$ cat src/rtl/pkg_core.sv
// Shared core definitions: RV32I load/store width codes and the memory-stage state encoding.
package pkg_core;

    localparam logic [2:0] F3_LB  = 3'b000;
    localparam logic [2:0] F3_LH  = 3'b001;
    localparam logic [2:0] F3_LW  = 3'b010;
    localparam logic [2:0] F3_LBU = 3'b100;
    localparam logic [2:0] F3_LHU = 3'b101;

    localparam logic [1:0] ST_IDLE_ENC = 2'b00;
    localparam logic [1:0] ST_REQ_ENC  = 2'b01;
    localparam logic [1:0] ST_RESP_ENC = 2'b10;

    typedef enum logic [1:0] {
        ST_IDLE = ST_IDLE_ENC,
        ST_REQ  = ST_REQ_ENC,
        ST_RESP = ST_RESP_ENC
    } lsu_state_e;

    // funct3[1:0] carries the access size; the undefined codes 011/110/111 fall into the word case.
    function automatic logic isMisaligned(input logic [2:0] funct3, input logic [1:0] addrLo);
        logic mis;
        case (funct3[1:0])
            2'b00:   mis = 1'b0;
            2'b01:   mis = addrLo[0];
            default: mis = (addrLo != 2'b00);
        endcase
        return mis;
    endfunction

endpackage

$ cat src/rtl/lsu_load_align.sv
// Picks the addressed byte/half out of a bus word and sign- or zero-extends it.
module lsu_load_align
    import pkg_core::*;
(
    input  logic [31:0] rdata_i,
    input  logic [1:0]  addr_i,
    input  logic [2:0]  funct3_i,
    output logic [31:0] data_o
);

    logic [7:0]  byteSel;
    logic [15:0] halfSel;
    logic        signExt;

    always_comb begin
        case (addr_i)
            2'd0:    byteSel = rdata_i[7:0];
            2'd1:    byteSel = rdata_i[15:8];
            2'd2:    byteSel = rdata_i[23:16];
            default: byteSel = rdata_i[31:24];
        endcase
        halfSel = addr_i[1] ? rdata_i[31:16] : rdata_i[15:0];
        // funct3[2] set means the unsigned variant (LBU/LHU)
        signExt = ~funct3_i[2];
        case (funct3_i[1:0])
            2'b00:   data_o = {{24{signExt & byteSel[7]}}, byteSel};
            2'b01:   data_o = {{16{signExt & halfSel[15]}}, halfSel};
            default: data_o = rdata_i;
        endcase
    end

endmodule

$ cat src/rtl/lsu.sv
// Memory stage: issues loads/stores on a req/gnt + rvalid bus, stalls while busy,
// and registers the writeback bundle.
module lsu
    import pkg_core::*;
#(
    parameter int DATA_WIDTH = 32,
    parameter int ADDR_WIDTH = 32
) (
    input  logic                  clk,
    input  logic                  rst_n,
    input  logic                  i_valid,
    input  logic                  i_mem_ren,
    input  logic                  i_mem_wen,
    input  logic [2:0]            i_funct3,
    input  logic [DATA_WIDTH-1:0] i_alu_result,
    input  logic [DATA_WIDTH-1:0] i_store_data,
    input  logic                  i_rd_wen,
    input  logic [4:0]            i_rd_addr,
    output logic                  o_stall,
    output logic                  o_bus_req,
    output logic                  o_bus_we,
    output logic [ADDR_WIDTH-1:0] o_bus_addr,
    output logic [3:0]            o_bus_be,
    output logic [DATA_WIDTH-1:0] o_bus_wdata,
    input  logic                  i_bus_gnt,
    input  logic                  i_bus_rvalid,
    input  logic [DATA_WIDTH-1:0] i_bus_rdata,
    output logic                  o_misaligned,
    output logic                  o_sel,
    output logic                  o_rd_wen,
    output logic [4:0]            o_rd_addr,
    output logic [DATA_WIDTH-1:0] o_alu_result,
    output logic [DATA_WIDTH-1:0] o_mem_data
);

    lsu_state_e            state_q;
    logic [ADDR_WIDTH-1:0] addr_q;
    logic [2:0]            funct3_q;
    logic                  we_q;
    logic [3:0]            be_q;
    logic [DATA_WIDTH-1:0] wdata_q;
    logic                  rdWenLat_q;
    logic [4:0]            rdAddrLat_q;
    logic                  misaligned_q;
    logic                  sel_q;
    logic                  rdWen_q;
    logic [4:0]            rdAddr_q;
    logic [DATA_WIDTH-1:0] alu_q;
    logic [DATA_WIDTH-1:0] memData_q;

    logic                  memOp;
    logic                  misaligned;
    logic [3:0]            be_d;
    logic [DATA_WIDTH-1:0] wdata_d;
    logic [DATA_WIDTH-1:0] loadData;

    assign memOp      = i_mem_ren | i_mem_wen;
    assign misaligned = isMisaligned(i_funct3, i_alu_result[1:0]);

    // Sub-word stores replicate the data across lanes; the byte enables pick the live lane.
    always_comb begin
        case (i_funct3[1:0])
            2'b00: begin
                be_d    = 4'b0001 << i_alu_result[1:0];
                wdata_d = {4{i_store_data[7:0]}};
            end
            2'b01: begin
                be_d    = 4'b0011 << i_alu_result[1:0];
                wdata_d = {2{i_store_data[15:0]}};
            end
            default: begin
                be_d    = 4'b1111;
                wdata_d = i_store_data;
            end
        endcase
    end

    lsu_load_align u_align (
        .rdata_i  (i_bus_rdata),
        .addr_i   (addr_q[1:0]),
        .funct3_i (funct3_q),
        .data_o   (loadData)
    );

    always_ff @(posedge clk or negedge rst_n) begin
        if (!rst_n) begin
            state_q      <= ST_IDLE;
            addr_q       <= '0;
            funct3_q     <= '0;
            we_q         <= 1'b0;
            be_q         <= '0;
            wdata_q      <= '0;
            rdWenLat_q   <= 1'b0;
            rdAddrLat_q  <= '0;
            misaligned_q <= 1'b0;
            sel_q        <= 1'b0;
            rdWen_q      <= 1'b0;
            rdAddr_q     <= '0;
            alu_q        <= '0;
            memData_q    <= '0;
        end else begin
            misaligned_q <= 1'b0;
            case (state_q)
                ST_IDLE: begin
                    rdWen_q <= 1'b0;
                    if (i_valid && memOp && misaligned) begin
                        misaligned_q <= 1'b1;
                    end else if (i_valid && memOp) begin
                        addr_q      <= i_alu_result[ADDR_WIDTH-1:0];
                        funct3_q    <= i_funct3;
                        we_q        <= ~i_mem_ren;
                        be_q        <= be_d;
                        wdata_q     <= wdata_d;
                        rdWenLat_q  <= i_rd_wen;
                        rdAddrLat_q <= i_rd_addr;
                        state_q     <= ST_REQ;
                    end else if (i_valid) begin
                        rdWen_q  <= i_rd_wen;
                        rdAddr_q <= i_rd_addr;
                        alu_q    <= i_alu_result;
                        sel_q    <= 1'b0;
                    end
                end
                ST_REQ: begin
                    if (i_bus_gnt) begin
                        state_q <= we_q ? ST_IDLE : ST_RESP;
                    end
                end
                ST_RESP: begin
                    if (i_bus_rvalid) begin
                        memData_q <= loadData;
                        sel_q     <= 1'b1;
                        rdWen_q   <= rdWenLat_q;
                        rdAddr_q  <= rdAddrLat_q;
                        state_q   <= ST_IDLE;
                    end
                end
                default: state_q <= ST_IDLE;
            endcase
        end
    end

    assign o_stall      = (state_q != ST_IDLE) || (i_valid && memOp && !misaligned);
    assign o_bus_req    = (state_q == ST_REQ);
    assign o_bus_we     = we_q;
    assign o_bus_addr   = {addr_q[ADDR_WIDTH-1:2], 2'b00};
    assign o_bus_be     = be_q;
    assign o_bus_wdata  = wdata_q;
    assign o_misaligned = misaligned_q;
    assign o_sel        = sel_q;
    assign o_rd_wen     = rdWen_q;
    assign o_rd_addr    = rdAddr_q;
    assign o_alu_result = alu_q;
    assign o_mem_data   = memData_q;

endmodule

$ cat config.mk
export PLATFORM = asap7
export DESIGN_NAME = lsu
export DESIGN_NICKNAME = d
export VERILOG_FILES = /design/src/rtl/pkg_core.sv /design/src/rtl/lsu_load_align.sv /design/src/rtl/lsu.sv
export SDC_FILE = /design/constraint.sdc
export NUM_CORES = 1
export LEC_CHECK = 0
export BUFFER_PORTS_ARGS = -buffer_cell BUFx4_ASAP7_75t_R
export CORE_ASPECT_RATIO = 1.5
export CORE_MARGIN = 1
export CORE_UTILIZATION = 45
export CORNER = WC
export DETAILED_ROUTE_END_ITERATION = 10
export GPL_TIMING_DRIVEN = 0
export PLACE_DENSITY_LB_ADDON = 0.12
export SETUP_SLACK_MARGIN = 40.0
export SYNTH_ARGS = -nofsm -noshare
export SYNTH_HDL_FRONTEND = slang
export SYNTH_SLANG_ARGS = --single-unit
$ cat constraint.sdc
# times in ps, capacitances in fF
create_clock -name clk -period 500 [get_ports clk]
set_input_delay 50 -clock clk [delete_from_list [all_inputs] [get_ports clk]]
set_output_delay 50 -clock clk [all_outputs]
set_load 2 [all_outputs]
Word level (Yosys, flattened, before mapping)
Index checks and enable logic that the tools add are counted.

Eq/ne operators: 12. Bitwise gates (word level): 7. Reductions and logical operators: 18. Shift operators: 2. Muxes and demuxes: 29.

Operators with widths (count): $pmux 32 s2 (2); $pmux 8 s3 (1); $mux 5 (4); $mux 16 (1); $mux 1 (10); $mux 2 (5); $ne 2x2->1 const B (5); $pmux 5 s2 (1); $eq 2x1->1 const B (4); $logic_not 2->1 (4); $pmux 4 s2 (1); $reduce_and 4->1 (2); $pmux 1 s2 (3); $pmux 2 s3 (1); $reduce_bool 2->1 (3); $reduce_and 5->1 (1); $eq 2x2->1 const B (2); $not 1->1 (4); $reduce_and 2->1 (2); $shl 1x2->4 const A (1); $shl 2x2->4 const A (1); $logic_and 1x1->1 (3); $reduce_and 3->1 (1); $and 1x1->1 (2); other kinds (4) (4).

Register bits: 152. Input bits: 112. Output and inout bits: 143.

Logic depth before layout (Yosys ltp)
Gate-level depths: netlist (run 1).

Word-level depth: 5. Mapped depth: 7. Depth with buffers taken out: 4.

By module
From an unflattened synthesis (run 1), not the netlist that was laid out.

Cells, all modules: 913. Area total of the unflattened synthesis: 121.714 um^2.

Modules (own cells, without submodules): lsu (sequential area each 57.620 um^2, cells each 786, area an instance 107.717 um^2, times used 1); lsu_load_align (sequential area each 0.000 um^2, cells each 127, area an instance 13.997 um^2, times used 1).

Least setup slack after synthesis (run 1)
OpenSTA, ideal clock, no wires.

Kind: register to register. Start: register state_q[0]. End: register memData_q[29] (netlist: o_mem_data[29]). Period minus slack after synthesis: 374.3 ps. Stages on the path, launching flop included: 6. Setup slack: 125.7 ps. Arrival time: 338.3 ps. Buffers on the path: 2. Library setup time: 36.0 ps. Required time: 464.0 ps. Cell sequence: DFFASRHQNx1 > NAND2x1 > OR2x2 > BUFx2 > BUFx2 > AO221x1.

Word-level cells in the longest chain between the ends: 2.

Ends and longest elaborated chain: start: declaration (RTL line lsu.sv:36) `lsu_state_e state_q;`; start signal: assignment (RTL line lsu.sv:126) `state_q <= we_q ? ST_IDLE : ST_RESP;`; $eq 2x2->1 (RTL line lsu.sv:103) `case (state_q)`; $reduce_and 2->1 (no source line); end signal: assignment (RTL line lsu.sv:131) `memData_q <= loadData;`; end: declaration (RTL line lsu.sv:49) `logic [DATA_WIDTH-1:0] memData_q;`.

Every way passes these cells. A chain may end at the register's enable or synchronous reset.

Worst setup path after layout (run 1)
Start: register addr_q[1]. End: register memData_q[6] (netlist: o_mem_data[6]).

Word-level cells in the longest chain between the ends: 3. Elaborated cells on any way between the ends: 6.

Ends and longest elaborated chain: start: declaration (RTL line lsu.sv:37) `logic [ADDR_WIDTH-1:0] addr_q;`; start signal: assignment (RTL line lsu.sv:109) `addr_q <= i_alu_result[ADDR_WIDTH-1:0];`; $eq 2x2->1, or another cell as far along (RTL line lsu_load_align.sv:16) `case (addr_i)`; $pmux 8 s3 (RTL line lsu_load_align.sv:16); $pmux 32 s2 (*) (RTL line lsu_load_align.sv:25) `case (funct3_i[1:0])`.

Mark *: on every way between the ends. The rest lies on a longest branch, timed or not.

==> results_dict.tcl, run 1 <==
set metrics [dict create \
    grt_pass1_vias 9603 \
    dpl_cell_area_um2 155 \
    clk_latency_ps 127 \
    max_freq_ghz 2.29 \
    ys_ff_latch 152 \
    ios 255 \
    overflow 0 \
    synth_cells 849 \
    cts-htree-levels 4 \
    gp_congestion 0.601 \
    dr.pass1.iters 4 \
    path_max_fanout 10 \
    max_stage_delay_ps 128 \
    synth_cell_types 32 \
    wire_per_inst_um 2.01 \
    hold_class "in2reg" \
    cts_max_path_buffers 2 \
    yosys_warnings 1 \
    syn_avg_cell_area_um2 0.139 \
    die_h_um 21.8 \
    utilization 0.663 \
    synthTopCellsByArea "DFFASRHQNx1 (49%), AO21x1 (7.5%), INVx1 (6.1%)" \
    max_cap_violations 0 \
    clkTransAtPathRegs_ps 24 \
    finClkSkew_ps 7.41 \
    rows 73 \
    path_class "reg2reg" \
    drc 0 \
    tightest_slew_ps 127 \
    root_buffer "BUFx4" \
    fin_area_um2 172 \
    slew_headroom 0.603 \
    cts_tree "built" \
    worst_slack_ps 63.6 \
    setup_violations 0 \
    synth_top_area_share 0.490 \
    antenna_cells 0 \
    rsz0062_at_grt "false" \
    vias 10045 \
    core_area_um2 259 \
    ys_top_cells_by_count "INVx1 (165), DFFASRHQNx1 (152), AO21x1 (101)" \
    async_flop_share 1.00 \
    final_layout_size_suffix_gt1_frac 0.446 \
    dp_slack_ps 82.9 \
    critPathRequiredTime_ps 594 \
    crit_top_cell "BUFx2" \
    syn_area_um2 118 \
    postRouteAntennaNets 0 \
    drtIter0Drc 248 \
    finalCritPeriodShare 0.873 \
    fp.dieArea_um2 331 \
    ys_seq_area_frac 0.490 \
    clock_sinks 152 \
    area_delta_synth_final_pct 45.9 \
    fillers 1359 \
    peakVddDrop_mv 2.21 \
    power_density_nw_per_um2 7860 \
    period_minus_slack_ps 436 \
    dieWidth_um 15.2 \
    dpl.hpwl_um 2370 \
    ys.flop_type "DFFASRHQNx1" \
    critPathArrivalTime_ps 531 \
    io_buffer_count 251 \
    finalPower_uw 1350 \
    grtUsageTotal 0.119 \
    hold_violations 0 \
    slew_violations 0 \
    synth_top_cell_by_area "DFFASRHQNx1" \
    synth_most_common_cell "INVx1" \
    grt_pass1_wl_um 4960 \
    finalSetupTns_ps 0 \
    nets 1545 \
    status "complete, no violations" \
    cts_resized 0 \
    start_kind "register" \
    grt_max_degree 71 \
    totalWireLength_um 3200 \
    start_util 0.455 \
    cts_made_buffers 17 \
    path_cells "INVx2 -> BUFx2 -> AO21x1 -> AOI22x1 -> BUFx2 -> AOI22x1 -> BUFx2" \
    cp_slowest_cell "DFFASRHQNx1" \
    leakage_uw 1.80 \
    critPathCaptureType "register" \
    via_per_inst 6.31 \
]
==> cells in the final DEF, fill, tap and decap left out, types with 3 or more instances in the layout <==
cell | Yosys | layout
AO21x1 | 101 | 101
AO31x2 | 7 | 7
NOR2x1 | 55 | 55
DFFASRHQNx1 | 152 | 152
OA211x2 | 8 | 8
OA21x2 | 47 | 47
AOI22x1 | 14 | 14
OR3x1 | 10 | 10
AO32x1 | 6 | 6
AO221x1 | 31 | 31
OR2x2 | 3 | 3
OA22x2 | 9 | 9
BUFx6f | 6 | 6
BUFx3 | 12 | 12
INVx3 | 0 | 5
BUFx4 | 0 | 251
BUFx2 | 66 | 229
BUFx10 | 0 | 17
INVx1 | 165 | 165
AND2x2 | 36 | 36
AOI21x1 | 8 | 8
INVx5 | 0 | 3
AND3x1 | 49 | 49
NAND2x1 | 42 | 42
TIEHIx1 | 1 | 152
AOI211x1 | 8 | 8
==> worst max-delay path, delay by kind of cell, from the launching register on <==
family                 cells  cell delay (ps)
buffers and inverters      4              192
flip-flops                 1              128
AO/OA/AOI/OAI              3               82
==> report_power, final <==
part           switching (uW)  internal (uW)
Sequential               54.2            416
Combinational             282            350
Clock                     111            134
==> routing by layer <==
metal / routed length, um / track usage
M4: 323 / 0.0439
M2: 1010 / 0.233
M6: 0 / 0
M7: 0 / 0
M5: 148 / 0.0422
M3: 1720 / 0.261
==> stage by stage <==
stage	hold slack, ps	instances
global placement	83.4	1398
floorplan	21.8	1001
CTS	1.99	1585
finish	8.44	1592
global route	0.0457	1592
detailed placement	54.2	1400
==> final timing paths <==
kind	startpoint	end	slack, ps	depth (start not counted)
worst max-delay path	addr_q[1]$_DFFE_PN0P_	o_mem_data[6]$_DFFE_PN0P_	64	7
worst min-delay path	i_alu_result[25]	addr_q[25]$_DFFE_PN0P_	8	4
worst max register to register	addr_q[1]$_DFFE_PN0P_	o_mem_data[6]$_DFFE_PN0P_	64	7
worst min register to register	o_sel$_DFFE_PN0P_	o_sel$_DFFE_PN0P_	88	1
max in group asynchronous	rst_n	o_alu_result[21]$_DFFE_PN0P_	338	5
min in group asynchronous	rst_n	o_alu_result[18]$_DFFE_PN0P_	12	4
==> state kept, by name, indices dropped and copies added (netlist names) <==
register	flops
rdWenLat_q	1
o_bus_wdata	32
addr_q	32
o_sel	1
o_bus_be	4
o_rd_addr	5
rdAddrLat_q	5
o_rd_wen	1
o_alu_result	32
o_misaligned	1
o_mem_data	32
state_q	2
o_bus_we	1
funct3_q	3
==> logic make-up (layout without fill, tap and decap cells) <==
| group | Yosys count | count (layout) | synth area share |
|---|---|---|---|
| compound gates | 243 | 243 | 0.236 |
| flops | 152 | 152 | 0.490 |
| buf+inv | 253 | 698 | 0.125 |
| other cells | 2 | 154 | 0.000744 |
| simple gates | 199 | 199 | 0.149 |
==> area by class of cell <==
| type | instances | area [um2] | area share |
|---|---|---|---|
| multi-input cells | 442 | 45.2 | 0.264 |
| clock inverters | 10 | 0.846 | 0.00493 |
| plain buffers | 87 | 7.38 | 0.0430 |
| inverters | 166 | 7.28 | 0.0424 |
| repair buffers | 413 | 38.2 | 0.223 |
| well taps | 146 | 4.26 | 0.0248 |
| tie cells | 154 | 6.74 | 0.0393 |
| flip-flops and latches | 152 | 57.6 | 0.336 |
| clock buffers | 22 | 3.97 | 0.0231 |
==> repair_timing <==
item,CTS,global route
setup buffers,0,0
hold buffers,153,7
endpoints found under the hold margin,288,7
(Power assumes the default switching activity.)
==> inputs of run 2 (changes only) <==
- CELL_PAD_IN_SITES_DETAIL_PLACEMENT: unset -> 0
- CELL_PAD_IN_SITES_GLOBAL_PLACEMENT: unset -> 2
- CORE_UTILIZATION: 45 -> 34
==> run 2 against run 1 <==
Against the previous run: non-clock buffer count is 105 lower; utilization is 18 points lower; combinational power is 3% lower; clock power is 34% higher; count of clock-buffer cells in the layout is 2 lower.
==> results_dict.tcl, run 2 (synthesis results as in run 1) <==
set metrics [dict create \
    status "complete, no violations" \
    slew_headroom 0.201 \
    p_sw_frac 0.325 \
    power_density_nw_per_um2 8490 \
    clock_sinks 152 \
    reg2reg_from "addr_q[1]$_DFFE_PN0P_" \
    finClkSkew_ps 8.79 \
    worst_path_dominant_cell_family "compound AO/OA/AOI/OAI gates" \
    path_max_fanout 10 \
    wire_per_inst_um 2.25 \
    dp.cells 1422 \
    drtIter0Drc 141 \
    io_buffer_count 251 \
    cts-htree-levels 4 \
    critPathArrivalTime_ps 507 \
    pwr-share-comb 0.434 \
    via_per_inst 6.23 \
    dieWidth_um 17.2 \
    max_stage_delay_ps 127 \
    die_h_um 24.8 \
    nets 1440 \
    finalCritPeriodShare 0.858 \
    grtUsageTotal 0.0975 \
    cts_made_buffers 17 \
    cts_tree "built" \
    endpoint "o_mem_data[25]$_DFFE_PN0P_" \
    switching_power_uw 459 \
    tightest_slew_ps 256 \
    instances_no_fill 1507 \
    finalSetupTns_ps 0 \
    cp_slowest_cell "DFFASRHQNx1" \
    ios 255 \
    final_layout_size_suffix_gt1_frac 0.402 \
    cp-startpoint "addr_q[1]$_DFFE_PN0P_" \
    rr_endpoint "o_mem_data[25]$_DFFE_PN0P_" \
    seqPwrFrac 0.333 \
    grt_pass1_wl_um 5120 \
    cts_max_path_buffers 2 \
    start_kind "register" \
    cts_setup_buffers 0 \
    intPower_uw 953 \
    crit_cells 5 \
    hold_class "in2reg" \
    dpl.hpwl_um 2590 \
    gp_congestion 0.564 \
    reg2regPathDepth 5 \
    clkTransAtPathRegs_ps 20 \
    slew_violations 0 \
    critPathCaptureType "register" \
    path_cells "INVx2 -> AO21x1 -> AO32x1 -> BUFx6f -> AO221x1" \
    antenna_cells 0 \
    most-common-layout-cells "BUFx4 (250), INVx1 (165), DFFASRHQNx1 (152), TIEHIx1 (152), BUFx2 (122)" \
    setup_violations 0 \
    rsz0062_at_grt "false" \
    grt_max_degree 69 \
    max_cap_violations 0 \
    hold_slack_ps 4.28 \
    peakVddDrop_mv 3.02 \
    rows 84 \
    r2r_setup_slack_ps 71 \
    drc 0 \
    core_area_um2 343 \
    totalWireLength_um 3380 \
    postRouteAntennaNets 0 \
    dr.pass1.iters 4 \
    max_freq_ghz 2.33 \
    start_util 0.343 \
    overflow 0 \
    layout_commonest_cell "BUFx4" \
    grt_pass1_vias 9106 \
    path_class "reg2reg" \
    crit_buf_inv 2 \
    period_minus_slack_ps 429 \
    hold_violations 0 \
    leakage_uw 1.75 \
    pwr-share-clk 0.232 \
    clk_latency_ps 114 \
    critPathRequiredTime_ps 578 \
    vias 9388 \
    fp.dieArea_um2 426 \
    root_buffer "BUFx8" \
    area_delta_synth_final_pct 41.5 \
]
run 2: final cells by class:
| class | instances | area (um2) |
|---|---|---|
| fill | 1961 | 177 |
| sequential | 152 | 57.6 |
| multi-input combinational | 442 | 45.2 |
| timing repair buffer | 308 | 30.6 |
| buffer | 87 | 7.38 |
| inverter | 166 | 7.28 |
| tie | 154 | 6.74 |
| clock buffer | 20 | 5.76 |
| tap | 168 | 4.90 |
| clock inverter | 10 | 0.875 |
run 2: worst register-to-register path: stages, from the launching register on:
cell	delay (ps)
DFFASRHQNx1	127
INVx2	49
AO21x1	47
AO32x1	80
BUFx6f	51
AO221x1	41
run 2: power by group through the flow:
stage          clock [uW]  combinational (uW)  sequential [uW]
6_report              328                 614              471
5_1_grt               342                 646              477
4_1_cts               332                 621              472
3_5_place_dp            0                 613              476
3_3_place_gp            0                 610              475
2_1_floorplan           0                 366              468
run 2: stage by stage:
stage / util / cell area, um2 / total power (uW) / setup slack, ps
after global routing: 0.485 / 166 / 1470 / 55.8
after floorplan: - / 124 / 834 / 126
final: 0.485 / 166 / 1410 / 70.8
after CTS: 0.485 / 166 / 1430 / 71.0
after detailed placement: 0.454 / 156 / 1090 / 78.9
after global placement: 0.451 / 155 / 1090 / 79.6
run 2: worst min path at each step:
stage                            from                      endpoint  slack [ps]  depth (start not counted)
floorplan                       rst_n         addr_q[0]$_DFFE_PN0P_          22                          0
global placement    o_sel$_DFFE_PN0P_             o_sel$_DFFE_PN0P_          83                          1
detailed placement              rst_n  o_alu_result[19]$_DFFE_PN0P_          64                          1
CTS                  i_alu_result[18]  o_alu_result[18]$_DFFE_PN0P_         0.2                          3
global route         i_alu_result[10]  o_alu_result[10]$_DFFE_PN0P_         0.2                          3
finish                i_bus_rdata[19]    o_mem_data[19]$_DFFE_PN0P_           4                          3
run 2: routing by layer:
layer,vias to the layer above,wire [um],share of wire,track usage
M1,3540,-,-,-
M2,5206,1250,0.37,0.200
M3,528,1700,0.50,0.206
M4,114,309,0.091,0.0412
M5,0,120,0.035,0.0279
M6,0,0,0,0
M7,-,0,0,0
run 2: timing repair:
item	in CTS	in global routing
setup endpoints to repair	0	0
hold endpoints to repair	120	1
gates resized for setup	0	0
hold buffers	54	1
==> inputs of run 3 (changes only) <==
- CORE_ASPECT_RATIO: 1.5 -> 1.1
==> run 3 against run 2 <==
Against the previous run: total power shrank 4.3%; die area shrank 0.34%; largest power group unchanged; via count is 4.7% higher; sequential share of layout area down 1.0 points; largest cell class unchanged; final cell count up 5.2%; setup slack worse by 5.2 ps; critical path type unchanged; clock power shrank 23%.
==> results_dict.tcl, run 3 (synthesis results as in run 1) <==
set metrics [dict create \
    start_util 0.347 \
    slew_headroom 0.299 \
    finClkSkew_ps 7.07 \
    clkTransAtPathRegs_ps 24 \
    drt-m2-wl_um 1310 \
    wl_m3_um 1570 \
    critPathCaptureType "register" \
    utilization 0.506 \
    postRouteAntennaNets 0 \
    root_buffer "BUFx4" \
    start_kind "register" \
    peakVddDrop_mv 1.93 \
    via_per_inst 6.20 \
    cts_made_buffers 17 \
    dpl_cell_area_um2 155 \
    grt_pass1_wl_um 5040 \
    antenna_cells 0 \
    most-common-layout-cells "BUFx4 (251), BUFx2 (227), INVx1 (165)" \
    grt_max_degree 63 \
    period_minus_slack_ps 434 \
    grt_pass1_vias 9258 \
    dieWidth_um 19.7 \
    finalSetupTns_ps 0 \
    regArea_um2 57.6 \
    critPathRequiredTime_ps 593 \
    leakage_uw 1.81 \
    clock_sinks 152 \
    cts_max_path_buffers 2 \
    grtUsageTotal 0.0962 \
    critPathArrivalTime_ps 527 \
    wire_per_inst_um 2.11 \
    totalWireLength_um 3350 \
    max_freq_ghz 2.30 \
    drtIter0Drc 199 \
    finalPower_uw 1350 \
    nets 1543 \
    rsz0062_at_grt "false" \
    overflow 0 \
    cts_tree "built" \
    hold_class "in2reg" \
    fillers 1976 \
    io_buffer_count 251 \
    slew_violations 0 \
    dr.pass1.iters 5 \
    multi_input_area_um2 45.2 \
    path_max_fanout 10 \
    gp_congestion 0.560 \
    final_layout_size_suffix_gt1_frac 0.445 \
    rows 71 \
    dpl.hpwl_um 2460 \
    path_class "reg2reg" \
    status "complete, no violations" \
    vias 9829 \
    hold_violations 0 \
    fp.dieArea_um2 424 \
    ios 255 \
    cts_setup_buffers 0 \
    area_delta_synth_final_pct 45.8 \
    power_density_nw_per_um2 7890 \
    setup_violations 0 \
    dr_wl_m4_um 348 \
    clk_latency_ps 126 \
    core_area_um2 339 \
    layout_commonest_cell "BUFx4" \
    drc 0 \
    die_h_um 21.5 \
    max_cap_violations 0 \
    tightest_slew_ps 224 \
    fin_area_um2 171 \
    cts-htree-levels 4 \
    finalCritPeriodShare 0.869 \
]
run 3: cell types whose count changed in the layout (fill, tap and decap cells not counted):
| cell | change |
|---|---|
| BUFx4 | +1 |
| BUFx2 | +105 |
| INVx5 | -2 |
| BUFx10 | +17 |
| INVx4 | +3 |
| INVx3 | -2 |
| BUFx8 | -1 |
| BUFx16f | -16 |
run 3: timing repair:
| action | 4_1_cts | 5_1_grt |
|---|---|---|
| hold endpoints to repair | 235 | 7 |
| resized for setup | 0 | 0 |
| hold buffers | 151 | 7 |
run 3: worst paths after layout:
path,startpoint,to,slack [ps],depth (start not counted)
setup / recovery,addr_q[1]$_DFFE_PN0P_,o_mem_data[27]$_DFFE_PN0P_,66,5
hold / removal,i_valid,o_misaligned$_DFF_PN0_,6,4
setup reg to reg,addr_q[1]$_DFFE_PN0P_,o_mem_data[27]$_DFFE_PN0P_,66,5
hold reg to reg,o_sel$_DFFE_PN0P_,o_sel$_DFFE_PN0P_,84,1
max in group asynchronous,rst_n,o_mem_data[24]$_DFFE_PN0P_,364,5
min in group asynchronous,rst_n,o_mem_data[31]$_DFFE_PN0P_,23,5
run 3: worst max-delay path, cell delays in order, from the launching register on:
cell and delay (ps):
DFFASRHQNx1 128, INVx2 48, AO21x1 47, AO32x1 86, BUFx6f 51, AO221x1 39
run 3: layout make-up:
cell class,instances,share of cell area
Tie cell,154,0.0393
Multi-Input combinational cell,442,0.264
Clock buffer,23,0.0243
Tap cell,142,0.0242
Sequential cell,152,0.336
Buffer,87,0.0430
Inverter,166,0.0424
Timing Repair Buffer,411,0.222
Clock inverter,9,0.00459
run 3: per-layer routing:
| metal | share of wire | track usage |
|---|---|---|
| M7 | 0 | 0 |
| M6 | 0 | 0 |
| M5 | 0.038 | 0.0264 |
| M4 | 0.10 | 0.0396 |
| M3 | 0.47 | 0.189 |
| M2 | 0.39 | 0.217 |
run 3: per-stage QoR:
step	setup slack, ps	instances	hold WS [ps]
detailed placement	70.8	1396	63.2
global placement	69.9	1394	83.7
floorplan	126	1001	21.8
global route	51.8	1586	0.315
CTS	66.5	1579	1.63
finish	65.6	1586	6.43
run 3: power breakdown:
group	internal, uW	leakage (uW)	switching [uW]	total (uW)
Sequential	416	0.363	53.1	469
Combinational	349	1.35	281	631
Clock	140	0.0969	112	252
